### config.mk
export PLATFORM = asap7
export DESIGN_NAME = ahblite_decoder_mux
export DESIGN_NICKNAME = d
export VERILOG_FILES = /design/src/rtl/ahblite_decoder_mux.sv
export SDC_FILE = /design/constraint.sdc
export NUM_CORES = 1
export LEC_CHECK = 0
export BUFFER_PORTS_ARGS = -buffer_cell BUFx2_ASAP7_75t_R
export CORE_MARGIN = 1.5
export CORE_UTILIZATION = 40
export CORNER = TC
export DETAILED_ROUTE_END_ITERATION = 10
export PLACE_DENSITY = 0.92
export SETUP_SLACK_MARGIN = 20.0
export SLEW_MARGIN = 20
export SYNTH_ARGS = -nofsm -noshare
export SYNTH_HDL_FRONTEND = slang
export SYNTH_SLANG_ARGS = --single-unit
### constraint.sdc
# times in ps, capacitances in fF
create_clock -name HCLK -period 340 [get_ports HCLK]
set_clock_uncertainty 5 [all_clocks]
set_input_delay 17 -clock HCLK [delete_from_list [all_inputs] [get_ports HCLK]]
set_output_delay 17 -clock HCLK [all_outputs]
set_load 0.5 [all_outputs]
### src/rtl/ahblite_decoder_mux.sv
// AHB-Lite address decoder with data-phase response multiplexer and a built-in
// default slave that answers unmapped accesses with a two-cycle ERROR.
module ahblite_decoder_mux #(
  parameter int                       NUM_PORTS = 7,
  parameter logic [NUM_PORTS-1:0]     PORT_EN   = 7'b1100011,
  parameter logic [NUM_PORTS*32-1:0]  BASE_ADDR = {32'h4000_1000, 32'h4000_0030, 32'h4000_0020,
                                                   32'h4000_0010, 32'h4000_0000, 32'h2000_0000,
                                                   32'h0000_0000},
  parameter logic [NUM_PORTS*32-1:0]  ADDR_MASK = {32'hFFFF_F000, 32'hFFFF_FFF0, 32'hFFFF_FFF0,
                                                   32'hFFFF_FFF0, 32'hFFFF_FFF0, 32'hFFFF_0000,
                                                   32'hFFFF_0000}
) (
  input  logic                      HCLK,
  input  logic                      HRESET,
  input  logic [31:0]               HADDR,
  input  logic [1:0]                HTRANS,
  output logic [NUM_PORTS-1:0]      P_HSEL,
  input  logic [NUM_PORTS-1:0]      P_HREADYOUT,
  input  logic [NUM_PORTS-1:0]      P_HRESP,
  input  logic [NUM_PORTS*32-1:0]   P_HRDATA,
  output logic                      HREADY,
  output logic                      HRESP,
  output logic [31:0]               HRDATA,
  output logic [7:0]                ERR_CNT,
  output logic [31:0]               ERR_ADDR
);

  typedef enum logic [1:0] {
    ST_IDLE,
    ST_ERR1,
    ST_ERR2
  } def_state_e;

  def_state_e             def_state;
  logic                   def_hready_q;
  logic                   def_hresp_q;
  logic                   def_sel;
  logic                   err_start;
  logic [NUM_PORTS:0]     sel_q;

  // Address-phase decode; scanning from the top lets the lowest index win overlaps.
  always_comb begin
    // NOTE: every output gets a default before the loop so no latch is inferred.
    P_HSEL  = '0;
    def_sel = 1'b1;
    for (int i = NUM_PORTS - 1; i >= 0; i--) begin
      if (PORT_EN[i] && ((HADDR & ADDR_MASK[32*i +: 32]) == BASE_ADDR[32*i +: 32])) begin
        P_HSEL    = '0;
        P_HSEL[i] = 1'b1;
        def_sel   = 1'b0;
      end
    end
  end

  // Data-phase owner; top bit is the default slave.
  always_ff @(posedge HCLK or posedge HRESET) begin
    // NOTE: sequential state is updated only with non-blocking assignments.
    if (HRESET) begin
      sel_q <= {1'b1, {NUM_PORTS{1'b0}}};
    end else if (HREADY) begin
      sel_q <= {def_sel, P_HSEL};
    end
  end

  // Response mux driven by the registered owner; the default slave returns zero data.
  always_comb begin
    HREADY = def_hready_q;
    HRESP  = def_hresp_q;
    HRDATA = '0;
    for (int i = 0; i < NUM_PORTS; i++) begin
      if (sel_q[i]) begin
        HREADY = P_HREADYOUT[i];
        HRESP  = P_HRESP[i];
        HRDATA = P_HRDATA[32*i +: 32];
      end
    end
  end

  assign err_start = def_sel && (HTRANS inside {2'b10, 2'b11}) && HREADY;

  // Default slave: one wait cycle with ERROR, then one ERROR-complete cycle.
  always_ff @(posedge HCLK or posedge HRESET) begin
    if (HRESET) begin
      def_state    <= ST_IDLE;
      def_hready_q <= 1'b1;
      def_hresp_q  <= 1'b0;
      ERR_CNT      <= 8'd0;
      ERR_ADDR     <= 32'd0;
    end else begin
      case (def_state)
        ST_ERR1: begin
          def_state    <= ST_ERR2;
          def_hready_q <= 1'b1;
          def_hresp_q  <= 1'b1;
        end
        ST_IDLE, ST_ERR2: begin
          if (err_start) begin
            def_state    <= ST_ERR1;
            def_hready_q <= 1'b0;
            def_hresp_q  <= 1'b1;
            ERR_ADDR     <= HADDR;
            if (ERR_CNT != 8'hFF) ERR_CNT <= ERR_CNT + 8'd1;
          end else begin
            def_state    <= ST_IDLE;
            def_hready_q <= 1'b1;
            def_hresp_q  <= 1'b0;
          end
        end
        default: begin
          def_state    <= ST_IDLE;
          def_hready_q <= 1'b1;
          def_hresp_q  <= 1'b0;
        end
      endcase
    end
  end

endmodule

### asap7_excerpts/config.mk
# Some lines of asap7/config.mk
# The design's config.mk overrides what is set with ?=.
export DONT_USE_CELLS          = *x1p*_ASAP7* *xp*_ASAP7*
export DONT_USE_CELLS          += SDF* ICG*
export PLACE_DENSITY ?= 0.60
export MIN_ROUTING_LAYER       ?= M2
export MIN_CLK_ROUTING_LAYER   ?= M4
export MAX_ROUTING_LAYER       ?= M7
### asap7_excerpts/tech.lef
# Some lines of asap7/lef/asap7_tech_1x_201209.lef
LAYER M2
  TYPE ROUTING ;
  DIRECTION HORIZONTAL ;
  WIDTH 0.018 ;
  PITCH 0.045 0.036 ;
END M2
LAYER M3
  TYPE ROUTING ;
  DIRECTION VERTICAL ;
  PITCH 0.036 ;
  WIDTH 0.018 ;
END M3
LAYER M4
  TYPE ROUTING ;
  DIRECTION HORIZONTAL ;
  PITCH 0.048 ;
  WIDTH 0.024 ;
END M4
LAYER M5
  TYPE ROUTING ;
  DIRECTION VERTICAL ;
  PITCH 0.048 ;
  WIDTH 0.024 ;
END M5
LAYER M6
  TYPE ROUTING ;
  DIRECTION HORIZONTAL ;
  PITCH 0.064 ;
  WIDTH 0.032 ;
END M6
LAYER M7
  TYPE ROUTING ;
  DIRECTION VERTICAL ;
  PITCH 0.064 ;
  WIDTH 0.032 ;
  TYPE ROUTING ;
  DIRECTION VERTICAL ;
END M7
# Some lines of asap7/lef/asap7sc7p5t_28_R_1x_220121a.lef
SITE asap7sc7p5t
  CLASS CORE ;
  SIZE 0.054 BY 0.270 ;
END asap7sc7p5t
### asap7_excerpts/setRC.tcl
# Some lines of asap7/setRC.tcl
# Resistance in kohm and capacitance in fF, per um of wire. Final timing uses extracted values instead.
set_layer_rc -layer M2 -resistance 4.62311E-02 -capacitance 1.84542E-01
set_layer_rc -layer M3 -resistance 3.63251E-02 -capacitance 1.53955E-01
set_layer_rc -layer M4 -resistance 2.03083E-02 -capacitance 1.89434E-01
set_layer_rc -layer M5 -resistance 1.93005E-02 -capacitance 1.71593E-01
set_layer_rc -layer M6 -resistance 1.18619E-02 -capacitance 1.76146E-01
set_layer_rc -layer M7 -resistance 1.25311E-02 -capacitance 1.47030E-01
set_wire_rc -signal -resistance 3.23151E-02 -capacitance 1.73323E-01
set_wire_rc -clock -resistance 5.13971E-02 -capacitance 1.44549E-01
### asap7_excerpts/cells.lib
/* Parts of the Liberty data used for synthesis and timing (excerpt, values as in the source). It
   holds, for a selection of cell families, the type with the most instances after synthesis of run
   1. It also covers part of the worst setup path after layout of run 1. Some of that path's arcs
   have their delay table, in full. Where several tables fit an arc's edges, the slowest sets its
   delay; tables that set no delay on this path are left out. Further tables are examples, with
   their first few index points only. All files have the units and conditions of the first.
   Everything else is left out. */
/* asap7/lib/NLDM/asap7sc7p5t_AO_RVT_TT_nldm_211120.lib.gz */
library (asap7sc7p5t_AO_RVT_TT_nldm_211120) {
  delay_model : table_lookup;
  capacitive_load_unit (1,ff);
  leakage_power_unit : "1pW";
  time_unit : "1ps";
  voltage_unit : "1V";
  nom_temperature : 25;
  nom_voltage : 0.7;
  operating_conditions (PVT_0P7V_25C) {
    process : 1;
    temperature : 25;
    voltage : 0.7;
  }
  lu_table_template (delay_template_7x7_x1) {
    variable_1 : input_net_transition;
    variable_2 : total_output_net_capacitance;
  }
  cell (AO21x1_ASAP7_75t_R) {
    area : 0.08748;
    leakage_power () {
      value : 121.333;
    }
    pin (Y) {
      direction : output;
      function : "(A1 * A2) + (B)";
      timing () {
        related_pin : "B";
        timing_sense : positive_unate;
        timing_type : combinational;
        when : "(!A1 * A2)";
        cell_fall (delay_template_7x7_x1) {
          index_1 ("5, 10, 20, 40, 80, 160, 320");
          index_2 ("0.72, 1.44, 2.88, 5.76, 11.52, 23.04, 46.08");
          values ( \
            "20.81, 23.8612, 29.1279, 38.7999, 57.5879, 94.9455, 169.559", \
            "22.0584, 25.1099, 30.3734, 40.0511, 58.8442, 96.2096, 170.819", \
            "24.6174, 27.6486, 32.9208, 42.6057, 61.4042, 98.7667, 173.379", \
            "28.9417, 32.0751, 37.433, 47.1668, 65.987, 103.329, 177.942", \
            "35.149, 38.4277, 43.9538, 53.8348, 72.8262, 110.203, 184.794", \
            "44.1108, 47.6239, 53.3742, 63.4855, 82.4563, 120.003, 194.66", \
            "57.3373, 61.3034, 67.5283, 77.9373, 96.9572, 134.506, 209.271" \
          );
        }
      }
    }
    pin (A1) {
      direction : input;
      capacitance : 0.556025;
    }
    pin (A2) {
      direction : input;
      capacitance : 0.57002;
    }
    pin (B) {
      direction : input;
      capacitance : 0.570737;
    }
  }
}
/* asap7/lib/NLDM/asap7sc7p5t_INVBUF_RVT_TT_nldm_220122.lib.gz */
library (asap7sc7p5t_INVBUF_RVT_TT_nldm_211120) {
  lu_table_template (delay_template_7x7_x1) {
    variable_1 : input_net_transition;
    variable_2 : total_output_net_capacitance;
  }
  cell (BUFx3_ASAP7_75t_R) {
    area : 0.08748;
    pin (Y) {
      direction : output;
      function : "A";
      timing () {
        related_pin : "A";
        timing_sense : positive_unate;
        timing_type : combinational;
        cell_fall (delay_template_7x7_x1) {
          index_1 ("5, 10, 20, 40, 80, 160, 320");
          index_2 ("1.44, 2.88, 5.76, 11.52, 23.04, 46.08, 92.16");
          values ( \
            "16.6395, 18.8667, 22.6254, 29.2754, 41.9648, 67.0208, 116.975", \
            "18.3329, 20.5664, 24.3236, 30.9962, 43.6936, 68.7655, 118.733", \
            "22.0225, 24.2364, 27.9728, 34.4761, 47.1618, 72.2073, 122.171", \
            "28.2286, 30.5576, 34.4179, 41.1153, 53.6814, 78.6843, 128.637", \
            "36.802, 39.3076, 43.3931, 50.3196, 63.009, 88.0221, 137.98", \
            "48.5232, 51.374, 55.7983, 62.9923, 75.8811, 100.929, 150.946", \
            "64.3952, 67.6884, 72.6856, 80.5673, 93.6845, 118.575, 168.232" \
          );
        }
      }
    }
    pin (A) {
      direction : input;
      capacitance : 0.62959;
    }
  }
  cell (INVx1_ASAP7_75t_R) {
    area : 0.04374;
    leakage_power () {
      value : 51.1588;
    }
    pin (Y) {
      direction : output;
      function : "!A";
    }
    pin (A) {
      direction : input;
      capacitance : 0.619928;
    }
  }
}
/* asap7/lib/NLDM/asap7sc7p5t_OA_RVT_TT_nldm_211120.lib.gz */
library (asap7sc7p5t_OA_RVT_TT_nldm_211120) {
  lu_table_template (delay_template_7x7_x1) {
    variable_1 : input_net_transition;
    variable_2 : total_output_net_capacitance;
  }
  power_lut_template (power_template_7x7_x1) {
    variable_1 : input_transition_time;
    variable_2 : total_output_net_capacitance;
  }
  cell (OA211x2_ASAP7_75t_R) {
    area : 0.11664;
    pin (Y) {
      direction : output;
      function : "(A1 * B * C) + (A2 * B * C)";
      timing () {
        related_pin : "C";
        timing_sense : positive_unate;
        timing_type : combinational;
        when : "(A1 * A2 * B)";
        cell_fall (delay_template_7x7_x1) {
          index_1 ("5, 10, 20, 40, 80, 160, 320");
          index_2 ("1.44, 2.88, 5.76, 11.52, 23.04, 46.08, 92.16");
          values ( \
            "37.0058, 41.0607, 47.5157, 58.1901, 77.7215, 115.512, 190.652", \
            "38.6479, 42.7264, 49.1665, 59.8445, 79.4002, 117.215, 192.336", \
            "42.104, 46.1781, 52.5883, 63.3702, 82.926, 120.724, 195.861", \
            "49.774, 53.8421, 60.2916, 71.0875, 90.6308, 128.458, 203.58", \
            "64.0913, 68.2256, 74.6866, 85.4773, 104.973, 142.811, 217.838", \
            "86.499, 91.0953, 98.195, 109.334, 129.061, 166.855, 241.953", \
            "118.42, 123.889, 131.769, 143.737, 163.894, 201.632, 276.585" \
          );
        }
      }
    }
    pin (A1) {
      direction : input;
      capacitance : 0.488092;
    }
    pin (A2) {
      direction : input;
      capacitance : 0.516908;
    }
    pin (B) {
      direction : input;
      capacitance : 0.393812;
    }
    pin (C) {
      direction : input;
      capacitance : 0.404454;
    }
  }
  cell (OA21x2_ASAP7_75t_R) {
    area : 0.10206;
    leakage_power () {
      value : 177.822;
    }
    pin (Y) {
      direction : output;
      function : "(A1 * B) + (A2 * B)";
      internal_power () {
        related_pin : "B";
        when : "(!A1 * A2)";
        rise_power (power_template_7x7_x1) {
          index_1 ("5, 10");
          index_2 ("1.44, 2.88");
          values ( \
            "0.171632, 0.179926", \
            "0.167973, 0.176017" \
          );
        }
      }
    }
    pin (A1) {
      direction : input;
      capacitance : 0.554684;
    }
    pin (A2) {
      direction : input;
      capacitance : 0.584891;
    }
    pin (B) {
      direction : input;
      capacitance : 0.572654;
    }
  }
}
/* asap7/lib/NLDM/asap7sc7p5t_SEQ_RVT_TT_nldm_220123.lib */
library (asap7sc7p5t_SEQ_RVT_TT_nldm_220123) {
  power_lut_template (passive_power_template_7x1) {
    variable_1 : input_transition_time;
  }
  cell (DFFASRHQNx1_ASAP7_75t_R) {
    area : 0.37908;
    leakage_power () {
      value : 288.555;
    }
    pin (QN) {
      direction : output;
      function : "IQN";
    }
    pin (CLK) {
      direction : input;
      capacitance : 0.462899;
      internal_power () {
        when : "(!D * !RESETN * !SETN * !QN)";
        rise_power (passive_power_template_7x1) {
          index_1 ("5, 10");
          values ( \
            "0.267014, 0.264108" \
          );
        }
      }
    }
    pin (D) {
      direction : input;
      capacitance : 0.561679;
    }
    pin (RESETN) {
      direction : input;
      capacitance : 0.73979;
    }
    pin (SETN) {
      direction : input;
      capacitance : 1.07945;
    }
    ff (IQN,IQNN) {
      clear : "!SETN";
      clocked_on : "CLK";
      next_state : "!D";
      preset : "!RESETN";
    }
  }
}
**Word level (Yosys, flattened, before mapping)**

Cells that the tools add are included.
W data, S select, Z words.

- Bits in registers: 51
- Bits of input ports: 274
- Output and inout bits: 81
- Word-level logic and storage cells: 58

- Add/sub/neg operators: 1
- Equality and inequality tests: 8
- Mux-type cells: 35
- Reductions and logical operators: 8

Operator list:

| kind | number |
|---|---|
| $mux W32 | 7 |
| $logic_not A32 Y1 | 1 |
| $eq A28 B27 Y1 const B | 1 |
| $mux W7 | 4 |
| $mux W1 | 22 |
| $eq A20 B19 Y1 const B | 1 |
| $eq A16 B14 Y1 const B | 1 |
| $add A8 B1 Y8 const B | 1 |
| $ne A8 B8 Y1 const B | 1 |
| $eq A2 B2 Y1 const B | 3 |
| $pmux W2 S2 | 1 |
| $reduce_and A3 Y1 | 1 |
| $eq A2 B1 Y1 const B | 1 |
| $logic_and A1 B1 Y1 | 2 |
| $logic_not A2 Y1 | 1 |
| $pmux W1 S2 | 1 |
| $reduce_and A2 Y1 | 1 |
| $reduce_bool A2 Y1 | 1 |
| $reduce_or A2 Y1 | 1 |

**Logic depth before layout (Yosys ltp)**

Gate-level depths: netlist of run 1.

- Depth in word-level cells: 10
- Gate-level depth with buffers: 10
- Gate-level depth less buffers: 7

**Least setup slack after synthesis of run 1**

Ideal clock, no wire load.

- Kind: register -> register
- Start point: reg sel_q[1]
- End point: reg ERR_CNT[7]
- Library setup time: 28.0 ps
- Arrival: 279.1 ps
- Data required time: 307.0 ps
- Slack: 27.9 ps
- Cell stages (with the launch flop): 10
- Buffers on the path: 3
- Period minus slack after synthesis: 312.1 ps
- Cell sequence: DFFASRHQNx1 -> NOR2x1 -> AO21x1 -> AO32x1 -> BUFx3 -> AO211x2 -> BUFx6f -> BUFx12f -> OR3x1 -> NAND2x1

- Cells in the longest elaborated chain, start to end: 8

Ends and longest elaborated chain:

| item | RTL line | text |
|---|---|---|
| start, declared | 39 | `logic [NUM_PORTS:0] sel_q;` |
| start signal, assigned | 59 | `sel_q <= {1'b1, {NUM_PORTS{1'b0}}};` |
| start signal, assigned | 61 | `sel_q <= {def_sel, P_HSEL};` |
| $mux W1 (6 in series) | 71 | `if (sel_q[i]) begin` |
| $logic_and A1 B1 Y1 | 79 | `assign err_start = def_sel && (HTRANS inside {2'b10, 2'b11}) && HREADY;` |
| $reduce_and A3 Y1 (no source line) | n/a |  |
| end signal, assigned | 102 | `if (ERR_CNT != 8'hFF) ERR_CNT <= ERR_CNT + 8'd1;` |
| end, declared | 24 | `output logic [7:0] ERR_CNT,` |

Every way passes these cells.
A chain may end at the register's enable or synchronous reset.

**Worst setup path after layout of run 1**

- Start point: reg sel_q[1]
- End point: out HRDATA[9]

- Cells in the longest elaborated chain, start to end: 6

Ends and longest elaborated chain:

| item | RTL line | text |
|---|---|---|
| $mux W32 (6 in series) | 71 |  |
| end, declared | 23 | `output logic [31:0] HRDATA,` |

Every way passes these cells.

**Use of the excerpt's cells after synthesis of run 1**

Instances and area:

| cell type | number | area (um2) |
|---|---|---|
| INVx1 | 53 | 2.318 |
| DFFASRHQNx1 | 48 | 18.196 |
| AO21x1 | 40 | 3.499 |
| OA21x2 | 38 | 3.878 |
| OA211x2 | 33 | 3.849 |
| BUFx3 | 3 | 0.262 |
| types not in the excerpt (23) | 156 | 16.300 |
| all cells | 371 | 48.304 |

**Worst setup path after layout of run 1, arc by arc**

Loads are pin plus wire capacitance. Wire resistance can move a delay away from a plain table lookup.

- Kind: register -> output
- Clock arrival at the launching flip-flop: 57.6 ps

Arcs:

| cell type | timing arc | edges | wire delay to the input (ps) | input transition (ps) | output load (fF) | cell delay (ps) | output arrival (ps) |
|---|---|---|---|---|---|---|---|
| DFFASRHQNx1 | CLK to QN | rise to fall | 0.0 | 26.4 | 1.42 | 64.8 | 122.5 |
| BUFx3 | A to Y | fall to fall | 0.0 | 27.3 | 3.85 | 27.7 | 150.2 |
| BUFx6f | A to Y | fall to fall | 0.4 | 14.2 | 3.72 | 19.7 | 170.3 |
| AND2x4 | B to Y | fall to fall | 0.4 | 9.2 | 6.30 | 22.7 | 193.4 |
| AO221x1 | B2 to Y | fall to fall | 0.9 | 16.5 | 0.53 | 29.6 | 223.9 |
| OA211x2 | C to Y | fall to fall | 0.0 | 10.7 | 0.62 | 36.6 | 260.5 |
| AO21x1 | B to Y | fall to fall | 0.0 | 13.1 | 0.68 | 22.7 | 283.2 |
| BUFx3 | A to Y | fall to fall | 0.0 | 11.3 | 1.04 | 18.2 | 301.4 |

- Arrival: 301.6 ps
- Data required time: 318.0 ps
- Slack: 16.4 ps

==> results of run 1 <==
-- worst paths after layout --
path,startpoint,cells past startpoint,endpoint
max,sel_q[1],7,HRDATA[9]
min,HADDR[2],4,ERR_ADDR[2]
max reg2reg,sel_q[0],8,ERR_CNT[5]
min reg2reg,def_state[1],1,def_state[1]
max in group asynchronous,HRESET,5,ERR_CNT[3]
min in group asynchronous,HRESET,4,ERR_ADDR[29]
-- registers in the layout, indices dropped and copies added (netlist names) --
| signal | count |
|---|---|
| ERR_ADDR | 32 |
| ERR_CNT | 8 |
| def_hready_q | 1 |
| def_hresp_q | 1 |
| def_state | 2 |
| sel_q | 4 |
-- cell families (layout without fill, tap and decap cells) --
family                 Yosys count  count (layout)
AO/OA/AOI/OAI                  149             150
AND/OR/NAND/NOR                 82              84
buffers and inverters           86             380
flip-flops                      48              48
XOR/XNOR                         4               4
other                            2              51
-- synth_stat cells --
library cell,number,area [um2]
AND2x2,7,0.612
AND3x1,2,0.175
AND4x1,2,0.204
AO211x2,1,0.233
AO21x1,40,3.50
AO221x1,30,4.37
AO32x1,1,0.117
AOI211x1,1,0.175
BUFx12f,1,0.262
BUFx2,25,1.82
BUFx3,3,0.262
BUFx6f,2,0.292
DFFASRHQNx1,48,18.2
INVx1,53,2.32
INVx2,2,0.117
NAND2x1,9,0.787
NOR2x1,4,0.350
NOR3x1,3,0.481
OA211x2,33,3.85
OA21x2,38,3.88
OAI21x1,5,0.583
OR2x2,37,3.24
OR3x1,8,0.700
OR4x1,9,0.919
OR5x1,1,0.117
TIEHIx1,1,0.0437
TIELOx1,1,0.0437
XNOR2x1,1,0.175
XNOR2x2,3,0.481
-- report_power, final --
| group | internal (W) | switching (W) |
|---|---|---|
| clock | 0.0000385 | 0.0000525 |
| combinational | 0.000465 | 0.000283 |
| sequential | 0.000272 | 0.0000290 |
| total | 0.000775 | 0.000364 |
-- critical path, cell delays in order (launching register included) --
cell and delay [ps]:
DFFASRHQNx1 65, BUFx3 28, BUFx6f 20, AND2x4 23, AO221x1 30, OA211x2 37, AO21x1 23, BUFx3 18
-- final cells by class --
type | instances | share of cell area
multi-input cells | 238 | 0.333
repair buffers | 318 | 0.329
flip-flops and latches | 48 | 0.236
inverters | 55 | 0.0331
well taps | 80 | 0.0303
tie cells | 51 | 0.0290
clock buffers | 6 | 0.00889
clock inverters | 1 | 0.00132
-- stage by stage --
step / std cells / hold WS [ps]
floorplan: 420 / 25.6
global placement: 731 / 37.0
detailed placement: 731 / 37.4
CTS: 792 / 4.63
global route: 797 / 1.76
finish: 797 / 6.13
-- what timing repair did --
item	in CTS	in global routing
cloned	6	1
pin swaps	7	24
endpoints found under the setup margin	65	59
hold buffers	37	0
setup buffers	11	4
endpoints found under the hold margin	56	0
gates resized for setup	19	34
-- metal layers --
layer	up-vias	wire length, um	global-route usage
M1	1951	-	-
M2	2762	570	0.208
M3	623	854	0.221
M4	103	354	0.0678
M5	0	120	0.0436
M6	0	0	0
M7	-	0	0
==> flow_summary.toml, run 1 <==
[outcome]
status = "finished clean"

[place]
io_buffers = 248
routabilityCongestion = 0.576
post-place-ws_ps = 10.8
hpwl_mm = 1.41
place_area_um2 = 69.6

[clock_tree]
root_buffer = "BUFx4"
worst_skew_pair.late_latency_ps = 58
cts_tree = "built"
cts_max_level = 2
clkSlewWorstSetupHoldPaths_ps = 26
cts.sinks = 48
cts_buffers = 5
cts_buffer_depth = 2

[finish]
layout_commonest_cell = "BUFx2"
design_area_um2 = 77.0
final_cell_mix = "272 x BUFx2, 48 x DFFASRHQNx1, 48 x TIEHIx1, 48 x INVx1, 40 x AO21x1"
seqCellArea_um2 = 18.2
synthToLayoutAreaGrowth_pct = 59.5
multiInputGateArea_um2 = 25.6
final_core_util = 0.651
antennaDiodeCount = 0
drive_gt1_frac = 0.633
fin_nets = 991
n_fill_cell = 515

[timing]
hold_viol = 0
fin_tns_setup_ps = 0
setup_violations = 0
layout_min_cycle_time_ps = 324
fmax_mhz = 3090
maxSlewHeadroom = 0.673
worstMarginPinSlew_ps = 105
fin_ws_ps = 16.4
drv_slew = 0
rsz0062_at_grt = "true"
min_period_over_period = 0.952

[drt]
viasPerCell = 6.82
drc = 0
via_count = 5439
dr.pass1.iters = 4
wl_per_cell_um = 2.38
antenna_left = 0
drt_iter0_markers = 144
wl_mm = 1.90

[logic_synthesis]
ys_types = 29
yosys.area_share.simple = 0.157
ys_ff_latch = 48
postSynthAreaPerCell_um2 = 0.130
synthCells = 371
synth_comb_area_leader = "compound AO/OA/AOI/OAI gates"
synth-compound-area-share = 0.346
ys_warn_count = 1
synthAdderAreaFrac = 0
syn-cell-area_um2 = 48.3
ys_seq_area_frac = 0.377
synth-xor-area-share = 0.0136

[pwr]
finalPower_w = 0.00114
power_density_mw_per_mm2 = 14800
ir_drop_v = 0.00729
p_leak_nw = 66.4

[worst_setup_path]
crit_path_end_kind = "primary output"
cp.arrival_ps = 302
cp_max_fo = 8
start_kind = "flop"
reg2reg_slack_ps = 17
required_ps = 318
crit_type = "reg -> out"

[floorplanning]
dieWidth_um = 14.0
start_util = 0.408
die_area_um2 = 196
std_cell_rows = 40
die_h_um = 14.0
coreArea_um2 = 118
io_pins = 355

[global_routing]
grt_pass1_wl_mm = 2.74
grt_pass1_vias = 5128
grt_usage = 0.110
grt_max_degree = 34
grt-ovfl-total = 0

[flow_run]
drv.max_cap_violation_count = 0

[min_path]
min_path_type = "in -> reg"
No activity file was read; power rests on OpenSTA's default activity.
==> inputs of run 2 (changes only) <==
--- a/config.mk
+++ b/config.mk
@@ -11,7 +11,7 @@
 export CORNER = TC
 export DETAILED_ROUTE_END_ITERATION = 10
 export PLACE_DENSITY = 0.92
-export SETUP_SLACK_MARGIN = 20.0
+export SETUP_SLACK_MARGIN = 50.0
 export SLEW_MARGIN = 20
 export SYNTH_ARGS = -nofsm -noshare
 export SYNTH_HDL_FRONTEND = slang
==> flow_summary.toml, run 2 (same netlist as run 1, synthesis figures left out) <==
[finish]
regMostFlops = "ERR_ADDR"
fin_nets = 991
largestRegisters = "ERR_ADDR: 32 flops, ERR_CNT: 8 flops, sel_q: 4 flops"
synthToLayoutAreaGrowth_pct = 60.0
finalNonFillerCells = 798
layout_commonest_cell = "BUFx2"
antennaDiodeCount = 0
largest_reg_flops = 32
final_cell_mix = "285 x BUFx2, 49 x INVx1, 48 x DFFASRHQNx1, 48 x TIEHIx1, 40 x AO21x1"
drive_gt1_frac = 0.635

[timing]
fin_ws_ps = 15.2
min_period_over_period = 0.955
fmax_mhz = 3080
hold_viol = 0
drv_slew = 0
rsz0062_at_grt = "true"
setup_violations = 0
fin_tns_setup_ps = 0
maxSlewHeadroom = 0.627
worstMarginPinSlew_ps = 119
layout_min_cycle_time_ps = 325

[worst_setup_path]
cpMaxStageDelayCell = "DFFASRHQNx1"
cp_max_fo = 7
worst_path_most_repeated_cell = "OA21x2"
cp.arrival_ps = 365
crit_type = "reg -> reg"
required_ps = 381
max_stage_delay_ps = 75
crit_path_end_kind = "flop"
start_kind = "flop"
path_cells = "BUFx3, NOR2x1, OA21x2, AO32x1, AO211x2, BUFx6f, INVx8, BUFx12f, NAND2x2, OA21x2"

[floorplanning]
io_pins = 355
die_area_um2 = 196
std_cell_rows = 40
coreArea_um2 = 118
start_util = 0.408
die_h_um = 14.0
dieWidth_um = 14.0

[clock_tree]
root_buffer = "BUFx4"
cts_max_level = 2
cts.sinks = 48
clkSlewWorstSetupHoldPaths_ps = 28
cts_tree = "built"
worst_skew_pair.late_latency_ps = 59
cts_buffer_depth = 2
cts_buffers = 5

[pwr]
p_leak_nw = 66.5
ir_drop_v = 0.00756
power_density_mw_per_mm2 = 14900
finalPower_w = 0.00115

[drt]
drc = 0
viasPerCell = 6.97
drt_iter0_markers = 163
via_count = 5562
antenna_left = 0
wl_per_cell_um = 2.45
wl_mm = 1.96
dr.pass1.iters = 4

[global_routing]
grt-ovfl-total = 0
grt_pass1_wl_mm = 2.79
grt_usage = 0.112
grt_max_degree = 34
grt_pass1_vias = 5161

[place]
routabilityCongestion = 0.569
dp.cells = 730
hpwl_mm = 1.42
io_buffers = 248
post-place-ws_ps = 33.6

[min_path]
min_path_type = "in -> reg"

[flow_run]
drv.max_cap_violation_count = 0

[outcome]
status = "finished clean"
[run 2: path summary, 6_finish.rpt]
kind / start / to / slack (ps) / cells past startpoint
max in group asynchronous: HRESET / ERR_ADDR[9] / 220 / 5
worst min-delay path: HADDR[3] / ERR_ADDR[3] / 5 / 4
worst max register to register: sel_q[0] / ERR_ADDR[30] / 15 / 10
min in group asynchronous: HRESET / ERR_ADDR[15] / 8 / 4
worst min register to register: ERR_CNT[7] / ERR_CNT[7] / 59 / 1
worst max-delay path: sel_q[0] / ERR_ADDR[30] / 15 / 10
[run 2: worst max-delay path: cells and delay by family, from the launching register on]
family | cells | cell delay, ps
AOI/OAI and AO/OA | 4 | 121
buffers and inverters | 4 | 88
DFF | 1 | 75
and+or+nand+nor | 2 | 19
[run 2: routing by layer]
metal | global-route usage | up-vias | wire length (um) | share of wire
M1 | - | 1948 | - | -
M7 | 0 | - | 0 | 0
M5 | 0.0393 | 0 | 114 | 0.058
M2 | 0.221 | 2864 | 578 | 0.30
M6 | 0 | 0 | 0 | 0
M3 | 0.227 | 642 | 923 | 0.47
M4 | 0.0591 | 108 | 343 | 0.18
[run 2: timing repair]
action / in CTS / in global routing
hold buffers: 37 / 0
gates resized for setup: 44 / 9
setup endpoints to repair: 69 / 76
pin swaps: 4 / 4
cloned: 5 / 0
hold endpoints to repair: 59 / 0
setup buffers: 14 / 4
[run 2: area by class of cell]
class	instances	area (um2)
inverters	55	2.62
repair buffers	320	25.9
multi-input cells	236	25.3
clock inverters	1	0.102
clock buffers	7	0.656
flip-flops and latches	48	18.2
fillers	511	41.1
tie cells	51	2.23
well taps	80	2.33
[run 2: report_power, final]
part            total, W  switching, W  internal, W
logic           0.000757      0.000290     0.000467
registers       0.000303     0.0000316     0.000272
clock network  0.0000894     0.0000550    0.0000344
[run 2: metrics by stage]
| stage | area [um2] | utilization | hold WS (ps) |
|---|---|---|---|
| after global placement | 69.5 | 0.587 | 38.8 |
| after global routing | 77.3 | 0.653 | 1.64 |
| after detailed placement | 69.5 | 0.587 | 41.2 |
| after CTS | 76.3 | 0.644 | 3.64 |
| final | 77.3 | 0.653 | 4.92 |
| after floorplan | 50.5 | - | 25.6 |
